This design was run with a modified .lib file in place of the original IHP SG13G2 PDK's. Gate delays, capacitances and power were changed (see the excerpt below), so these are not the results of the original IHP SG13G2. The PDK's .lef, .gds and wire RC files are unchanged.

[config.mk]
export PLATFORM = ihp-sg13g2
export DESIGN_NAME = line_buffer_sequencer_flat
export DESIGN_NICKNAME = d
export VERILOG_FILES = /design/src/rtl/line_buffer_sequencer_if.sv /design/src/rtl/line_buffer_sequencer.sv /design/src/flat_wrapper.sv
export SDC_FILE = /design/constraint.sdc
export NUM_CORES = 1
export LEC_CHECK = 0
export BUFFER_PORTS_ARGS = -buffer_cell sg13g2_buf_2
export CAP_MARGIN = 10
export CORE_MARGIN = 24
export CORE_UTILIZATION = 59
export DETAILED_ROUTE_END_ITERATION = 8
export GPL_TIMING_DRIVEN = 0
export LIB_FILES = /design/modified/sg13g2_stdcell_typ_1p20V_25C.lib
export PLACE_DENSITY = 0.84
export SKIP_LAST_GASP = 1
export SYNTH_ARGS = -nofsm -noshare
export SYNTH_HDL_FRONTEND = slang
export SYNTH_SLANG_ARGS = --single-unit
export TNS_END_PERCENT = 30
[constraint.sdc]
create_clock -name clk -period 3.2 [get_ports clk]
set_input_delay 0.32 -clock clk [delete_from_list [all_inputs] [get_ports clk]]
set_output_delay 0.32 -clock clk [all_outputs]
set_load 0.05 [all_outputs]
[src/rtl/line_buffer_sequencer_if.sv]
// Pixel-stream, buffer-write and window handshake bundle between the row-buffer
// write scheduler and its neighbours (pixel source, decoder, window engine).
interface line_buffer_sequencer_if #(
    parameter int ADDR_W = 10,
    parameter int ROW_W  = 9
);
    logic              frame_start;
    logic              pix_valid;
    logic              pix_ready;
    logic              write_enable;
    logic [2:0]        select;
    logic [ADDR_W-1:0] wr_addr;
    logic              win_valid;
    logic [2:0]        read_base;
    logic              row_ack;
    logic [ROW_W-1:0]  row_count;
    logic              frame_done;

    modport master (
        output frame_start, pix_valid, row_ack,
        input  pix_ready, write_enable, select, wr_addr,
               win_valid, read_base, row_count, frame_done
    );

    modport slave (
        input  frame_start, pix_valid, row_ack,
        output pix_ready, write_enable, select, wr_addr,
               win_valid, read_base, row_count, frame_done
    );
endinterface

[src/rtl/line_buffer_sequencer.sv]
// Write-side scheduler for the six stereo row buffers: rotates the write buffer row by
// row and offers a 5-row read window, back-pressuring the stream while a window is unread.
module line_buffer_sequencer #(
    parameter int LINE_WIDTH = 640,
    parameter int FRAME_ROWS = 480,
    parameter int ADDR_W     = 10,
    parameter int ROW_W      = 9
) (
    input  logic clk,
    input  logic reset_n,
    line_buffer_sequencer_if.slave bus
);
    typedef enum logic [2:0] {IDLE, FILL, STREAM, STALL, DRAIN} state_t;

    localparam logic [ADDR_W-1:0] LAST_COL = ADDR_W'(LINE_WIDTH - 1);
    localparam logic [ROW_W-1:0]  LAST_ROW = ROW_W'(FRAME_ROWS - 1);
    localparam logic [2:0]        WIN_ROWS = 3'd5;

    state_t            state, next_state;
    logic [1:0]        rst_sync;
    logic              rst_n_int;
    logic [2:0]        sel;
    logic [2:0]        rows_stored;
    logic [2:0]        read_base;
    logic [2:0]        rows_next;
    logic [2:0]        base_next;
    logic [ADDR_W-1:0] col;
    logic [ROW_W-1:0]  row_count;
    logic              pending;
    logic              pix_ready;
    logic              accept;
    logic              row_done;
    logic              stall_cond;
    logic              window_set;
    logic              last_row;

    // Reset takes effect immediately but is only released on a clock edge.
    always_ff @(posedge clk or negedge reset_n) begin
        if (!reset_n) rst_sync <= 2'b00;
        else          rst_sync <= {rst_sync[0], 1'b1};
    end
    assign rst_n_int = rst_sync[1];

    assign stall_cond = pending && (col == LAST_COL);
    assign pix_ready  = !bus.frame_start &&
                        ((state == FILL) || ((state == STREAM) && !stall_cond));
    assign accept     = bus.pix_valid && pix_ready;
    assign row_done   = accept && (col == LAST_COL);
    assign rows_next  = (rows_stored == WIN_ROWS) ? WIN_ROWS : rows_stored + 3'd1;
    assign window_set = row_done && (rows_next == WIN_ROWS);
    assign last_row   = row_done && (row_count == LAST_ROW);
    // Oldest of the five most recent rows is two buffers past the one just finished.
    assign base_next  = (sel >= 3'd4) ? sel - 3'd4 : sel + 3'd2;

    always_ff @(posedge clk or negedge rst_n_int) begin
        if (!rst_n_int) state <= IDLE;
        else            state <= next_state;
    end

    always_comb begin
        next_state = state;
        if (bus.frame_start) begin
            next_state = FILL;
        end else begin
            unique case (state)
                IDLE: next_state = IDLE;
                FILL, STREAM: begin
                    if (last_row)
                        next_state = DRAIN;
                    else if (window_set)
                        next_state = STREAM;
                    else if ((state == STREAM) && stall_cond && !bus.row_ack)
                        next_state = STALL;
                end
                STALL: if (bus.row_ack) next_state = STREAM;
                DRAIN: if (!pending) next_state = IDLE;
                default: next_state = IDLE;
            endcase
        end
    end

    always_ff @(posedge clk or negedge rst_n_int) begin
        if (!rst_n_int) begin
            col         <= '0;
            sel         <= '0;
            rows_stored <= '0;
            row_count   <= '0;
            pending     <= 1'b0;
            read_base   <= '0;
        end else if (bus.frame_start) begin
            col         <= '0;
            sel         <= '0;
            rows_stored <= '0;
            row_count   <= '0;
            pending     <= 1'b0;
        end else begin
            if (bus.row_ack && pending)
                pending <= 1'b0;
            if (accept) begin
                if (col != LAST_COL) begin
                    col <= col + ADDR_W'(1);
                end else begin
                    col         <= '0;
                    sel         <= (sel == 3'd5) ? 3'd0 : sel + 3'd1;
                    row_count   <= row_count + ROW_W'(1);
                    rows_stored <= rows_next;
                    if (window_set) begin
                        pending   <= 1'b1;
                        read_base <= base_next;
                    end
                end
            end
        end
    end

    assign bus.pix_ready    = pix_ready;
    assign bus.write_enable = accept;
    assign bus.select       = sel;
    assign bus.wr_addr      = col;
    assign bus.win_valid    = pending;
    assign bus.read_base    = read_base;
    assign bus.row_count    = row_count;
    assign bus.frame_done   = (state == DRAIN) && !pending;
endmodule

[src/flat_wrapper.sv]
// flat-port wrapper written by rule: the top's interface ports become plain ports
module line_buffer_sequencer_flat 
#(
    parameter int LINE_WIDTH = 640,
    parameter int FRAME_ROWS = 480,
    parameter int ADDR_W     = 10,
    parameter int ROW_W      = 9
)
  (clk, reset_n, bus_frame_start, bus_pix_valid, bus_row_ack, bus_pix_ready, bus_write_enable, bus_select, bus_wr_addr, bus_win_valid, bus_read_base, bus_row_count, bus_frame_done);
  line_buffer_sequencer_if #(.ADDR_W(ADDR_W), .ROW_W(ROW_W)) bus_i ();
  input  logic clk;
  input  logic reset_n;
  input wire logic [$bits(bus_i.frame_start)-1:0] bus_frame_start;
  input wire logic [$bits(bus_i.pix_valid)-1:0] bus_pix_valid;
  input wire logic [$bits(bus_i.row_ack)-1:0] bus_row_ack;
  output wire logic [$bits(bus_i.pix_ready)-1:0] bus_pix_ready;
  output wire logic [$bits(bus_i.write_enable)-1:0] bus_write_enable;
  output wire logic [$bits(bus_i.select)-1:0] bus_select;
  output wire logic [$bits(bus_i.wr_addr)-1:0] bus_wr_addr;
  output wire logic [$bits(bus_i.win_valid)-1:0] bus_win_valid;
  output wire logic [$bits(bus_i.read_base)-1:0] bus_read_base;
  output wire logic [$bits(bus_i.row_count)-1:0] bus_row_count;
  output wire logic [$bits(bus_i.frame_done)-1:0] bus_frame_done;
  assign bus_i.frame_start = bus_frame_start;
  assign bus_i.pix_valid = bus_pix_valid;
  assign bus_i.row_ack = bus_row_ack;
  assign bus_pix_ready = bus_i.pix_ready;
  assign bus_write_enable = bus_i.write_enable;
  assign bus_select = bus_i.select;
  assign bus_wr_addr = bus_i.wr_addr;
  assign bus_win_valid = bus_i.win_valid;
  assign bus_read_base = bus_i.read_base;
  assign bus_row_count = bus_i.row_count;
  assign bus_frame_done = bus_i.frame_done;
  line_buffer_sequencer #(.LINE_WIDTH(LINE_WIDTH), .FRAME_ROWS(FRAME_ROWS), .ADDR_W(ADDR_W), .ROW_W(ROW_W)) u_core (.clk(clk), .reset_n(reset_n), .bus(bus_i));
endmodule
[ihp-sg13g2_excerpts/config.mk]
# Some lines of ihp-sg13g2/config.mk
# A value set with ?= is a default, which the design's own settings replace.
export DONT_USE_CELLS += \
sg13g2_lgcp_1 \
sg13g2_sighold \
sg13g2_slgcp_1 \
sg13g2_dfrbp_2
export CORE_MARGIN ?= 17.5
export PLACE_DENSITY ?= 0.65
export MIN_ROUTING_LAYER    ?= Metal2
export MAX_ROUTING_LAYER    ?= Metal5
[ihp-sg13g2_excerpts/tech.lef]
# Some lines of ihp-sg13g2/lef/sg13g2_tech.lef
LAYER Metal2
  TYPE ROUTING ;
  DIRECTION VERTICAL ;
  PITCH 0.48 ;
  WIDTH 0.20 ;
END Metal2
LAYER Metal3
  TYPE ROUTING ;
  DIRECTION HORIZONTAL ;
  PITCH 0.42 ;
  WIDTH 0.20 ;
END Metal3
LAYER Metal4
  TYPE ROUTING ;
  DIRECTION VERTICAL ;
  PITCH 0.48 ;
  WIDTH 0.20 ;
END Metal4
LAYER Metal5
  TYPE ROUTING ;
  DIRECTION HORIZONTAL ;
  PITCH 0.42 ;
  WIDTH 0.20 ;
END Metal5
# Some lines of ihp-sg13g2/lef/sg13g2_stdcell.lef
SITE CoreSite
  CLASS CORE ;
  SIZE 0.48 BY 3.78 ;
END CoreSite
[ihp-sg13g2_excerpts/setRC.tcl]
# Some lines of ihp-sg13g2/setRC.tcl
# kohm/um and pF/um, for estimates until the routed wires are extracted.
set_layer_rc -layer Metal2 -resistance 2.53519E-03 -capacitance 1.69121E-04
set_layer_rc -layer Metal3 -resistance 1.54329E-03 -capacitance 1.82832E-04
set_layer_rc -layer Metal4 -resistance 6.31424E-04 -capacitance 1.66454E-04
set_layer_rc -layer Metal5 -resistance 6.84051E-04 -capacitance 8.57431E-05
set_wire_rc -signal -resistance 2.07259E-03 -capacitance 1.73072E-04
set_wire_rc -clock -resistance 2.48603E-03 -capacitance 1.44812E-04
[ihp-sg13g2_excerpts/modified/cells.lib]
/* Modified .lib (not the original IHP SG13G2 values) */
/* Excerpt of the modified library that the flow read. It holds, for a selection of cell families,
   the type with the most instances after synthesis of the first run. It also covers part of the
   worst setup path after synthesis of the first run. Some of that path's arcs have their delay
   table, with only the index points near the path's slews and loads. Further tables are examples,
   with their first few index points only. Everything else is left out. */
/* /design/modified/sg13g2_stdcell_typ_1p20V_25C.lib (modified) */
library (sg13g2_stdcell_typ_1p20V_25C) {
  delay_model : table_lookup;
  capacitive_load_unit (1,pf);
  leakage_power_unit : "1pW";
  time_unit : "1ns";
  voltage_unit : "1V";
  input_threshold_pct_fall : 50;
  input_threshold_pct_rise : 50;
  nom_voltage : 1.2;
  output_threshold_pct_fall : 50;
  output_threshold_pct_rise : 50;
  slew_lower_threshold_pct_fall : 20;
  slew_lower_threshold_pct_rise : 20;
  slew_upper_threshold_pct_fall : 80;
  slew_upper_threshold_pct_rise : 80;
  power_lut_template (POWER_7x7ds1) {
    variable_1 : input_transition_time;
    variable_2 : total_output_net_capacitance;
  }
  lu_table_template (TIMING_DELAY_7x7ds1) {
    variable_1 : input_net_transition;
    variable_2 : total_output_net_capacitance;
  }
  power_lut_template (passive_POWER_7x1ds1) {
    variable_1 : input_transition_time;
  }
  cell (sg13g2_a21oi_1) {
    area : 9.072;
    cell_leakage_power : 161.413;
    pin (Y) {
      direction : "output";
      function : "!((A1*A2)+B1)";
      timing () {
        related_pin : "A1";
        timing_sense : negative_unate;
        timing_type : combinational;
        cell_rise (TIMING_DELAY_7x7ds1) {
          index_1 ("0.0186, 0.0966");
          index_2 ("0.001, 0.0234, 0.039");
          values ( \
            "0.0295534, 0.112583, 0.169304", \
            "0.0457681, 0.133032, 0.19002" \
          );
        }
      }
    }
    pin (A1) {
      direction : "input";
      capacitance : 0.00213988;
    }
    pin (A2) {
      direction : "input";
      capacitance : 0.00216514;
    }
    pin (B1) {
      direction : "input";
      capacitance : 0.00204359;
    }
  }
  cell (sg13g2_and4_1) {
    area : 14.5152;
    cell_leakage_power : 221.787;
    pin (X) {
      direction : "output";
      function : "(A*B*C*D)";
      timing () {
        related_pin : "C";
        timing_sense : positive_unate;
        timing_type : combinational;
        cell_rise (TIMING_DELAY_7x7ds1) {
          index_1 ("0.0966, 0.174, 0.3294, 0.6408");
          index_2 ("0.001, 0.0234");
          values ( \
            "0.145947, 0.220265", \
            "0.165149, 0.24049", \
            "0.195383, 0.273533", \
            "0.240475, 0.323523" \
          );
        }
      }
    }
    pin (A) {
      direction : "input";
      capacitance : 0.00196691;
    }
    pin (B) {
      direction : "input";
      capacitance : 0.00207151;
    }
    pin (C) {
      direction : "input";
      capacitance : 0.00206769;
    }
    pin (D) {
      direction : "input";
      capacitance : 0.00207429;
    }
  }
  cell (sg13g2_buf_1) {
    area : 7.2576;
    cell_leakage_power : 290.134;
    pin (X) {
      direction : "output";
      function : "A";
      timing () {
        related_pin : "A";
        timing_sense : positive_unate;
        timing_type : combinational;
        cell_rise (TIMING_DELAY_7x7ds1) {
          index_1 ("0.0186, 0.0966");
          index_2 ("0.001, 0.0234");
          values ( \
            "0.0318086, 0.0738016", \
            "0.0531036, 0.0955059" \
          );
        }
      }
    }
    pin (A) {
      direction : "input";
      capacitance : 0.00174281;
    }
  }
  cell (sg13g2_dfrbpq_1) {
    area : 48.9888;
    cell_leakage_power : 878.088;
    pin (Q) {
      direction : "output";
      function : "IQ";
      timing () {
        related_pin : "CLK";
        timing_sense : non_unate;
        timing_type : rising_edge;
        cell_rise (TIMING_DELAY_7x7ds1) {
          index_1 ("0.0186, 0.0966");
          index_2 ("0.039, 0.0648, 0.108");
          values ( \
            "0.193357, 0.245822, 0.333087", \
            "0.221288, 0.273492, 0.360815" \
          );
        }
      }
    }
    pin (CLK) {
      direction : "input";
      capacitance : 0.00182799;
      internal_power () {
        rise_power (passive_POWER_7x1ds1) {
          index_1 ("0.0186, 0.0966");
          values ( \
            "0.0164597, 0.0158841" \
          );
        }
      }
    }
    pin (D) {
      direction : "input";
      capacitance : 0.000936949;
    }
    pin (RESET_B) {
      direction : "input";
      capacitance : 0.0033572;
    }
    ff (IQ,IQN) {
      clear : "RESET_B'";
      clocked_on : "CLK";
      next_state : "D";
    }
  }
  cell (sg13g2_inv_1) {
    area : 5.4432;
    cell_leakage_power : 159.398;
    pin (Y) {
      direction : "output";
      function : "!(A)";
      timing () {
        related_pin : "A";
        timing_sense : negative_unate;
        timing_type : combinational;
        cell_rise (TIMING_DELAY_7x7ds1) {
          index_1 ("0.0186, 0.0966");
          index_2 ("0.001, 0.0234");
          values ( \
            "0.0172743, 0.0713134", \
            "0.0334601, 0.106998" \
          );
        }
      }
    }
    pin (A) {
      direction : "input";
      capacitance : 0.00194987;
    }
  }
  cell (sg13g2_mux2_1) {
    area : 18.144;
    cell_leakage_power : 598.604;
    pin (X) {
      direction : "output";
      function : "(!S*A0)+(S*A1)";
      timing () {
        related_pin : "A0";
        timing_sense : positive_unate;
        timing_type : combinational;
        cell_rise (TIMING_DELAY_7x7ds1) {
          index_1 ("0.0186, 0.0966");
          index_2 ("0.001, 0.0234, 0.039");
          values ( \
            "0.0847611, 0.160528, 0.208152", \
            "0.122863, 0.198986, 0.246714" \
          );
        }
      }
    }
    pin (A0) {
      direction : "input";
      capacitance : 0.00280836;
    }
    pin (A1) {
      direction : "input";
      capacitance : 0.00291346;
    }
    pin (S) {
      direction : "input";
      capacitance : 0.00510081;
    }
  }
  cell (sg13g2_nand2_1) {
    area : 7.2576;
    cell_leakage_power : 145.43;
    pin (Y) {
      direction : "output";
      function : "!(A*B)";
      internal_power () {
        related_pin : "B";
        rise_power (POWER_7x7ds1) {
          index_1 ("0.0186, 0.0966, 0.174");
          index_2 ("0.001, 0.0234");
          values ( \
            "0.00230178, 0.00247588", \
            "0.00212177, 0.00231524", \
            "0.00225905, 0.00224248" \
          );
        }
      }
    }
    pin (A) {
      direction : "input";
      capacitance : 0.00271277;
    }
    pin (B) {
      direction : "input";
      capacitance : 0.00279943;
    }
  }
  cell (sg13g2_nand4_1) {
    area : 10.8864;
    pin (Y) {
      direction : "output";
      function : "!(A*B*C*D)";
      timing () {
        related_pin : "D";
        timing_sense : negative_unate;
        timing_type : combinational;
        cell_fall (TIMING_DELAY_7x7ds1) {
          index_1 ("0.0186, 0.0966");
          index_2 ("0.001, 0.0234");
          values ( \
            "0.0671946, 0.211321", \
            "0.0881231, 0.234888" \
          );
        }
      }
    }
    pin (A) {
      direction : "input";
      capacitance : 0.00269877;
    }
    pin (B) {
      direction : "input";
      capacitance : 0.00282972;
    }
    pin (C) {
      direction : "input";
      capacitance : 0.00284733;
    }
    pin (D) {
      direction : "input";
      capacitance : 0.00281938;
    }
  }
  cell (sg13g2_nor2_1) {
    area : 7.2576;
    cell_leakage_power : 226.381;
    pin (Y) {
      direction : "output";
      function : "!(A+B)";
      timing () {
        related_pin : "A";
        timing_sense : negative_unate;
        timing_type : combinational;
        cell_fall (TIMING_DELAY_7x7ds1) {
          index_1 ("0.0966, 0.174, 0.3294");
          index_2 ("0.039, 0.0648");
          values ( \
            "0.192509, 0.262142", \
            "0.242461, 0.318076", \
            "0.320788, 0.412532" \
          );
        }
      }
      internal_power () {
        related_pin : "B";
        rise_power (POWER_7x7ds1) {
          index_1 ("0.0186, 0.0966, 0.174");
          index_2 ("0.001, 0.0234, 0.039");
          values ( \
            "0.0021685, 0.0025741, 0.00257653", \
            "0.00208752, 0.0023282, 0.00236268", \
            "0.00223711, 0.00230673, 0.00232521" \
          );
        }
      }
    }
    pin (A) {
      direction : "input";
      capacitance : 0.00209807;
    }
    pin (B) {
      direction : "input";
      capacitance : 0.00201415;
    }
  }
  cell (sg13g2_o21ai_1) {
    area : 9.072;
    cell_leakage_power : 184.894;
    pin (Y) {
      direction : "output";
      function : "!((A1+A2)*B1)";
      timing () {
        related_pin : "A1";
        timing_sense : negative_unate;
        timing_type : combinational;
        cell_rise (TIMING_DELAY_7x7ds1) {
          index_1 ("0.0186, 0.0966, 0.174");
          index_2 ("0.001, 0.0234, 0.039");
          values ( \
            "0.0681783, 0.2281, 0.337604", \
            "0.0972553, 0.261153, 0.370945", \
            "0.116162, 0.28944, 0.399635" \
          );
        }
      }
    }
    pin (A1) {
      direction : "input";
      capacitance : 0.00273096;
    }
    pin (A2) {
      direction : "input";
      capacitance : 0.00270589;
    }
    pin (B1) {
      direction : "input";
      capacitance : 0.0025998;
    }
  }
  cell (sg13g2_or3_1) {
    area : 12.7008;
    cell_leakage_power : 309.684;
    pin (X) {
      direction : "output";
      function : "(A+B+C)";
      timing () {
        related_pin : "A";
        timing_sense : positive_unate;
        timing_type : combinational;
        cell_rise (TIMING_DELAY_7x7ds1) {
          index_1 ("0.0186, 0.0966");
          index_2 ("0.001, 0.0234");
          values ( \
            "0.0484173, 0.0991478", \
            "0.0790815, 0.130108" \
          );
        }
      }
    }
    pin (A) {
      direction : "input";
      capacitance : 0.00179002;
    }
    pin (B) {
      direction : "input";
      capacitance : 0.00174406;
    }
    pin (C) {
      direction : "input";
      capacitance : 0.00165813;
    }
  }
  cell (sg13g2_tiehi) {
    area : 7.2576;
    cell_leakage_power : 113.229;
    pin (L_HI) {
      direction : "output";
      function : "1";
    }
  }
  cell (sg13g2_xnor2_1) {
    area : 14.5152;
    cell_leakage_power : 428.487;
    pin (Y) {
      direction : "output";
      function : "!(A^B)";
      timing () {
        related_pin : "A";
        timing_sense : non_unate;
        timing_type : combinational;
        cell_rise (TIMING_DELAY_7x7ds1) {
          index_1 ("0.0186, 0.0966");
          index_2 ("0.001, 0.0234, 0.039");
          values ( \
            "0.056028, 0.192007, 0.284637", \
            "0.0843959, 0.22514, 0.318145" \
          );
        }
      }
    }
    pin (A) {
      direction : "input";
      capacitance : 0.00427256;
    }
    pin (B) {
      direction : "input";
      capacitance : 0.00386712;
    }
  }
}
Results with the modified .lib:
Cells and area after synthesis of the first run, for the excerpt's cell types
- instances and area (library cell ; number ; total area (µm²)):
    dfrbpq_1 ; 34 ; 1665.6
    nor2_1 ; 25 ; 181.4
    nand2_1 ; 20 ; 145.2
    xnor2_1 ; 10 ; 145.2
    a21oi_1 ; 8 ; 72.6
    inv_1 ; 8 ; 43.5
    nand4_1 ; 6 ; 65.3
    o21ai_1 ; 6 ; 54.4
    buf_1 ; 6 ; 43.5
    mux2_1 ; 4 ; 72.6
    and4_1 ; 4 ; 58.1
    or3_1 ; 2 ; 25.4
    tiehi ; 1 ; 7.3
    types not in the excerpt (14) ; 50 ; 542.5
    all cells ; 184 ; 3122.5

Worst setup path after synthesis of the first run, arc by arc
OpenSTA, ideal clock, no wires.
- kind: register to output
- launch clock arrival: 0.0000 ns
- arcs (library cell ; arc ; transitions ; input slew (ns) ; fanout ; load capacitance (pF) ; arc delay (ns)):
    dfrbpq_1 ; CLK -> Q ; rise -> rise ; 0.0000 ; 6 ; 0.0638 ; 0.2372
    and4_1 ; C -> X ; rise -> rise ; 0.1936 ; 3 ; 0.0080 ; 0.1925
    nand4_1 ; D -> Y ; rise -> fall ; 0.0540 ; 5 ; 0.0123 ; 0.1502
    nor3_1 ; A -> Y ; fall -> rise ; 0.1522 ; 6 ; 0.0124 ; 0.2617
    nor2_1 ; A -> Y ; rise -> fall ; 0.2357 ; 2 ; 0.0538 ; 0.3208
- data arrival time: 1.1624 ns
- required time: 2.8800 ns
- slack: 1.7176 ns

Results with the modified .lib:
==> results.toml, run 1 <==
[status]
outcome = "completed"

[clock_tree]
postCtsResizedCells = 0
htree_levels = 3
cts_tree = "done"
cts_hold_repair.buffers = 0
cts_buffers = 9
cts_setup_buffers = 0
cts-root-buf = "buf_4"
clockBufferDepth = 2
clock_latency_ns = 0.13
cts.clk_slew.worst_paths_ns = 0.02
clkSinkCount = 34

[timing]
fin_hold_ws_ns = 0.139
max_slew_margin = 0.808
final_hold_viol_count = 0
timing.final.crit_share = 0.514
rsz0062_at_grt = "false"
worst_pin_slew_ns = 0.481
fmax_mhz = 608
drv_fanout = 0
period_needed_ns = 1.65
fin_skew_ns = 0.00382
finalWorstSetupSlack_ns = 1.55
fin_setup_tns_ns = 0
drv_slew = 0
setup_viol = 0

[die]
core_area_sq_um = 4930
start_util = 0.633
die_h_um = 121
row_count = 18
die_x_um = 121
io_pins = 34
die_area_sq_um = 14600
n_tap_cell = 0

[critical_path]
cpPeakStageDelay_ns = 0.40
critPathLaunchType = "register"
critPathArrivalTime_ns = 1.33
ff2ff_setup_slack_ns = 1.61
cp_slowest_cell = "nor3_1"
worstSetupEndpointType = "output port"
crit_path_start = "u_core.bus.wr_addr[3]"
crit_path_max_fanout = 6
crit_end = "bus_write_enable"
timing.rr.start = "u_core.bus.wr_addr[3]"
rr_worst_depth = 8
required_ns = 2.88
r2r-end = "u_core.bus.select[1]"
critPathKind = "reg -> out"
cp_cell_sequence = "and4_1 -> nand4_1 -> nor3_1 -> nor2_1 -> buf_2"

[synthesis]
avgSynthCellArea_sq_um = 17.0
synth-seq-area-share = 0.533
synth_warnings = 1
synth_area_sq_um = 3120
syn_nets = 189
ys_ff_latch = 34
ys_types = 27
syn-instance-count = 184

[routing]
metal4_length_um = 194
wl_per_cell_um = 25.3
vias = 1475
wl_metal2_um = 3200
drtAntennaViolNets = 0
first_pass_iters = 4
vias_per_cell = 6.17
drt_iter0_drc = 98
wl_um = 6050
drc = 0
dr_wl_metal3_um = 2650

[grt]
grt_pass1_wl_um = 9650
grt_max_degree = 9
first_global_vias = 1480
grtUsageTotal = 0.0607
antenna_found_initial = 0
grt.overflow.total = 0

[job]
cap_violations = 0

[final_layout]
layout_common_cells = "dfrbpq_1, buf_2, nor2_1, nand2_1"
layout.nets = 240
utilization = 0.737
antenna_cells = 0
syn2layout_area_growth_pct = 16.4
final_layout_size_suffix_gt1_frac = 0.180
final_common_cell = "dfrbpq_1"
fillers = 224

[placement]
place.gp.congestion = 0.486
hpwl_um = 4640
post-place-ws_ns = 1.65
portBuffers = 32

[power]
vdd_drop_max_mv = 2.73
p_per_area_nw_per_um2 = 356
power_leakage_nw = 200
p_total_w = 0.00129

[worst_hold_path]
hold_path.class = "reg -> reg"
[through the flow]
stage / std cells / area [sq um]
after CTS: 239 / 3630
after global placement: 216 / 3410
after detailed placement: 224 / 3470
after floorplan: 184 / 3120
after global routing: 239 / 3630
final: 239 / 3630
[Yosys cell counts (all sizes together)]
cell,count,area [sq um]
buf,7,52.6
and2,4,36.3
nor2b,4,36.3
nand4,6,65.3
xor2,9,131
tiehi,1,7.26
inv,8,43.5
dfrbpq,34,1670
nand3b,1,12.7
a221oi,1,14.5
or2,1,9.07
a21o,2,25.4
nor2,25,181
nand2,20,145
a22oi,1,10.8
nor4,6,76.2
or3,2,25.4
nor3,6,54.4
mux2,4,72.6
xnor2,10,145
nand2b,4,36.3
nand3,10,90.7
a21oi,8,72.6
o21ai,6,54.4
and4,4,58.1
[logic make-up (layout without fill, tap and decap cells)]
family                 after synthesis  after routing  synth area share
AO/OA/AOI/OAI                       18             18            0.0569
XOR/XNOR                            19             19            0.0883
buffers and inverters               15             70            0.0308
flip-flops                          34             34             0.533
multiplexers                         4              4            0.0232
other                                1              1           0.00232
AND/OR/NAND/NOR                     93             93             0.265
[critical path: cells and delay by family, from the launching register on]
kind,cells,cell delay [ns]
flops,1,0.16
buf+inv,1,0.11
simple gates,4,0.92
[worst min path at each step]
stage | startpoint | end | cells after the start
floorplan | u_core.rst_sync[0] | u_core.rst_sync[1] | 0
global placement | u_core.rst_sync[0] | u_core.rst_sync[1] | 0
detailed placement | u_core.rst_sync[0] | u_core.rst_sync[1] | 0
CTS | u_core.rst_sync[0] | u_core.rst_sync[1] | 0
global route | u_core.rst_sync[0] | u_core.rst_sync[1] | 0
finish | u_core.rst_sync[0] | u_core.rst_sync[1] | 0
[report_power, final]
group / internal [W] / total [W] / switching (W)
Combinational: 0.0000636 / 0.000137 / 0.0000733
Sequential: 0.000893 / 0.000903 / 0.00000995
Clock: 0.000173 / 0.000254 / 0.0000815
Total: 0.00113 / 0.00129 / 0.000165
[registers in the layout (all words and copies together) (netlist names)]
name and cells:
u_core.rows_stored 3, u_core.state 3, u_core.bus.row_count 9, u_core.bus.read_base 3, u_core.bus.select 3, u_core.rst_sync 2
u_core.bus.wr_addr 10, u_core.bus.win_valid 1
[final cells by class]
type	instances	area, sq um	share of cell area
clock inverters	6	32.7	0.00899
clock buffers	9	131	0.0359
repair buffers	40	348	0.0959
multi-input cells	134	1350	0.372
tie cells	1	7.26	0.00200
flip-flops and latches	34	1670	0.458
plain buffers	7	52.6	0.0145
inverters	8	43.5	0.0120
[per-layer routing]
layer,vias up,GRT usage,part of all wire
Metal2,679,0.158,0.53
Metal1,753,-,-
Metal3,43,0.0917,0.44
Metal5,-,0,0
Metal4,0,0.00163,0.032
Power figures use the tool's default switching activity.
==> inputs of run 2 (changes only) <==
--- a/config.mk
+++ b/config.mk
@@ -8,11 +8,11 @@
 export BUFFER_PORTS_ARGS = -buffer_cell sg13g2_buf_2
 export CAP_MARGIN = 10
 export CORE_MARGIN = 24
-export CORE_UTILIZATION = 59
+export CORE_UTILIZATION = 50
 export DETAILED_ROUTE_END_ITERATION = 8
 export GPL_TIMING_DRIVEN = 0
 export LIB_FILES = /design/modified/sg13g2_stdcell_typ_1p20V_25C.lib
-export PLACE_DENSITY = 0.84
+export PLACE_DENSITY = 0.75
 export SKIP_LAST_GASP = 1
 export SYNTH_ARGS = -nofsm -noshare
 export SYNTH_HDL_FRONTEND = slang
==> constraint.sdc (replaced) <==
create_clock -name clk -period 1.4 [get_ports clk]
set_input_delay 0.14 -clock clk [delete_from_list [all_inputs] [get_ports clk]]
set_output_delay 0.14 -clock clk [all_outputs]
set_load 0.05 [all_outputs]
Results with the modified .lib:
==> run 2 against run 1 <==
- the flow now finishes with violations (negative setup slack)
- non-clock buffer count up 1
- utilization down 12 points
- combinational power up 130%
- clock power up 130%
- largest cell class unchanged
- register-to-register slack worse by 1.6 ns
- largest power group unchanged
- total power up 130%
- die area up 11%
- final cell count up 0.42%
==> results.toml, run 2 (synthesis results as in run 1) <==
[status]
outcome = "finished, violations left"
violations = "negative setup slack"

[timing]
rsz0062_at_grt = "true"
drv_slew = 0
fmax_mhz = 707
finalWorstSetupSlack_ns = -0.0150
fin_skew_ns = 0.00352
max_slew_margin = 0.851
final_hold_viol_count = 0
fin_hold_ws_ns = 0.128
timing.final.crit_share = 1.01
setup_viol = 3
drv_fanout = 0
period_needed_ns = 1.42
worst_pin_slew_ns = 0.373

[clock_tree]
cts_tree = "done"
clock_latency_ns = 0.13
cts_buffers = 9
clockBufferDepth = 2
cts-root-buf = "buf_4"
htree_levels = 3
cts.clk_slew.worst_paths_ns = 0.02
clkSinkCount = 34

[routing]
drc = 0
drt_iter0_drc = 62
first_pass_iters = 4
wl_per_cell_um = 23.7
vias = 1385
wl_um = 5680
vias_per_cell = 5.77
drtAntennaViolNets = 0

[power]
p_total_w = 0.00296
p_per_area_nw_per_um2 = 810
vdd_drop_max_mv = 7.70
power_leakage_nw = 311

[critical_path]
required_ns = 1.44
critPathKind = "reg -> reg"
timing.rr.start = "u_core.bus.wr_addr[2]"
cpPeakStageDelay_ns = 0.40
critical-path-top-delay-family = "simple AND/OR/NAND/NOR gates"
cp_num_buf_inv = 1
critPathLaunchType = "register"
crit_path_max_fanout = 6
critPathArrivalTime_ns = 1.45
worstSetupEndpointType = "register"
crit_path_start = "u_core.bus.wr_addr[2]"
cp_slowest_cell = "nor4_1"
cp_cell_sequence = "and4_1 -> nand4_1 -> nor4_1 -> nand3_1 -> buf_1 -> a221oi_1 -> nand3b_1"

[placement]
dpl.cell_count = 224
post-place-ws_ns = -0.110
portBuffers = 32
hpwl_um = 4360
place.gp.congestion = 0.485

[die]
die_x_um = 127
core_area_sq_um = 5950
row_count = 20
start_util = 0.525
die_h_um = 127
die_area_sq_um = 16100
io_pins = 34
n_tap_cell = 0

[grt]
grtUsageTotal = 0.0520
antenna_found_initial = 0
first_global_vias = 1470
grt_pass1_wl_um = 9040
grt.overflow.total = 0
grt_max_degree = 9

[job]
cap_violations = 0

[final_layout]
final_layout_size_suffix_gt1_frac = 0.192
antenna_cells = 0
fin_cells = 240
largest_reg_flops = 10
utilization = 0.614
layout_common_cells = "buf_2, dfrbpq_1, nor2_1, nand2_1"
layout.nets = 241
syn2layout_area_growth_pct = 17.0

[worst_hold_path]
hold_path.class = "in -> async"
[run 2: layer usage]
| layer | vias up | wire length, um | track usage |
|---|---|---|---|
| Metal5 | - | 0 | 0 |
| Metal3 | 20 | 2270 | 0.0786 |
| Metal4 | 0 | 107 | 0 |
| Metal2 | 606 | 3300 | 0.136 |
| Metal1 | 759 | - | - |
[run 2: cell type report]
cell class / instances / area, sq um
Buffer: 7 / 52.6
Clock buffer: 9 / 131
Clock inverter: 6 / 32.7
Fill cell: 331 / 2300
Inverter: 8 / 43.5
Multi-Input combinational cell: 134 / 1360
Sequential cell: 34 / 1670
Tie cell: 1 / 7.26
Timing Repair Buffer: 41 / 357
[run 2: timing repair]
item / in CTS / in global routing
setup buffers: 1 / 0
hold buffers: 0 / 0
pin swaps: 1 / 0
gates resized for setup: 0 / 1
endpoints found under the setup margin: 17 / 13
[run 2: worst paths after layout]
check / end / slack [ns] / cells after the start
worst max-delay path: u_core.state[1] / -0.02 / 7
worst min-delay path: u_core.rst_sync[0] / 0.13 / 1
worst max register to register: u_core.state[1] / -0.02 / 7
worst min register to register: u_core.rst_sync[1] / 0.14 / 0
max in group asynchronous: u_core.bus.wr_addr[1] / 0.94 / 2
min in group clk: u_core.rst_sync[1] / 0.14 / 0
[run 2: worst register-to-register path: stages, from the launching register on]
cell      delay [ns]
dfrbpq_1        0.16
and4_1          0.18
nand4_1         0.21
nor4_1          0.40
nand3_1         0.12
buf_1           0.09
a221oi_1        0.10
nand3b_1        0.07
[run 2: metrics by stage]
stage	area, sq um	TNS [ns]
2_1_floorplan	3130	0
3_3_place_gp	3420	-0.412
3_5_place_dp	3470	-0.820
4_1_cts	3650	-0.0676
5_1_grt	3650	-0.450
6_report	3650	-0.0243
[run 2: where the power goes]
| part | switching [W] | internal, W |
|---|---|---|
| combinational | 0.000165 | 0.000146 |
| clock | 0.000188 | 0.000395 |
| sequential | 0.0000232 | 0.00204 |
| total | 0.000376 | 0.00258 |
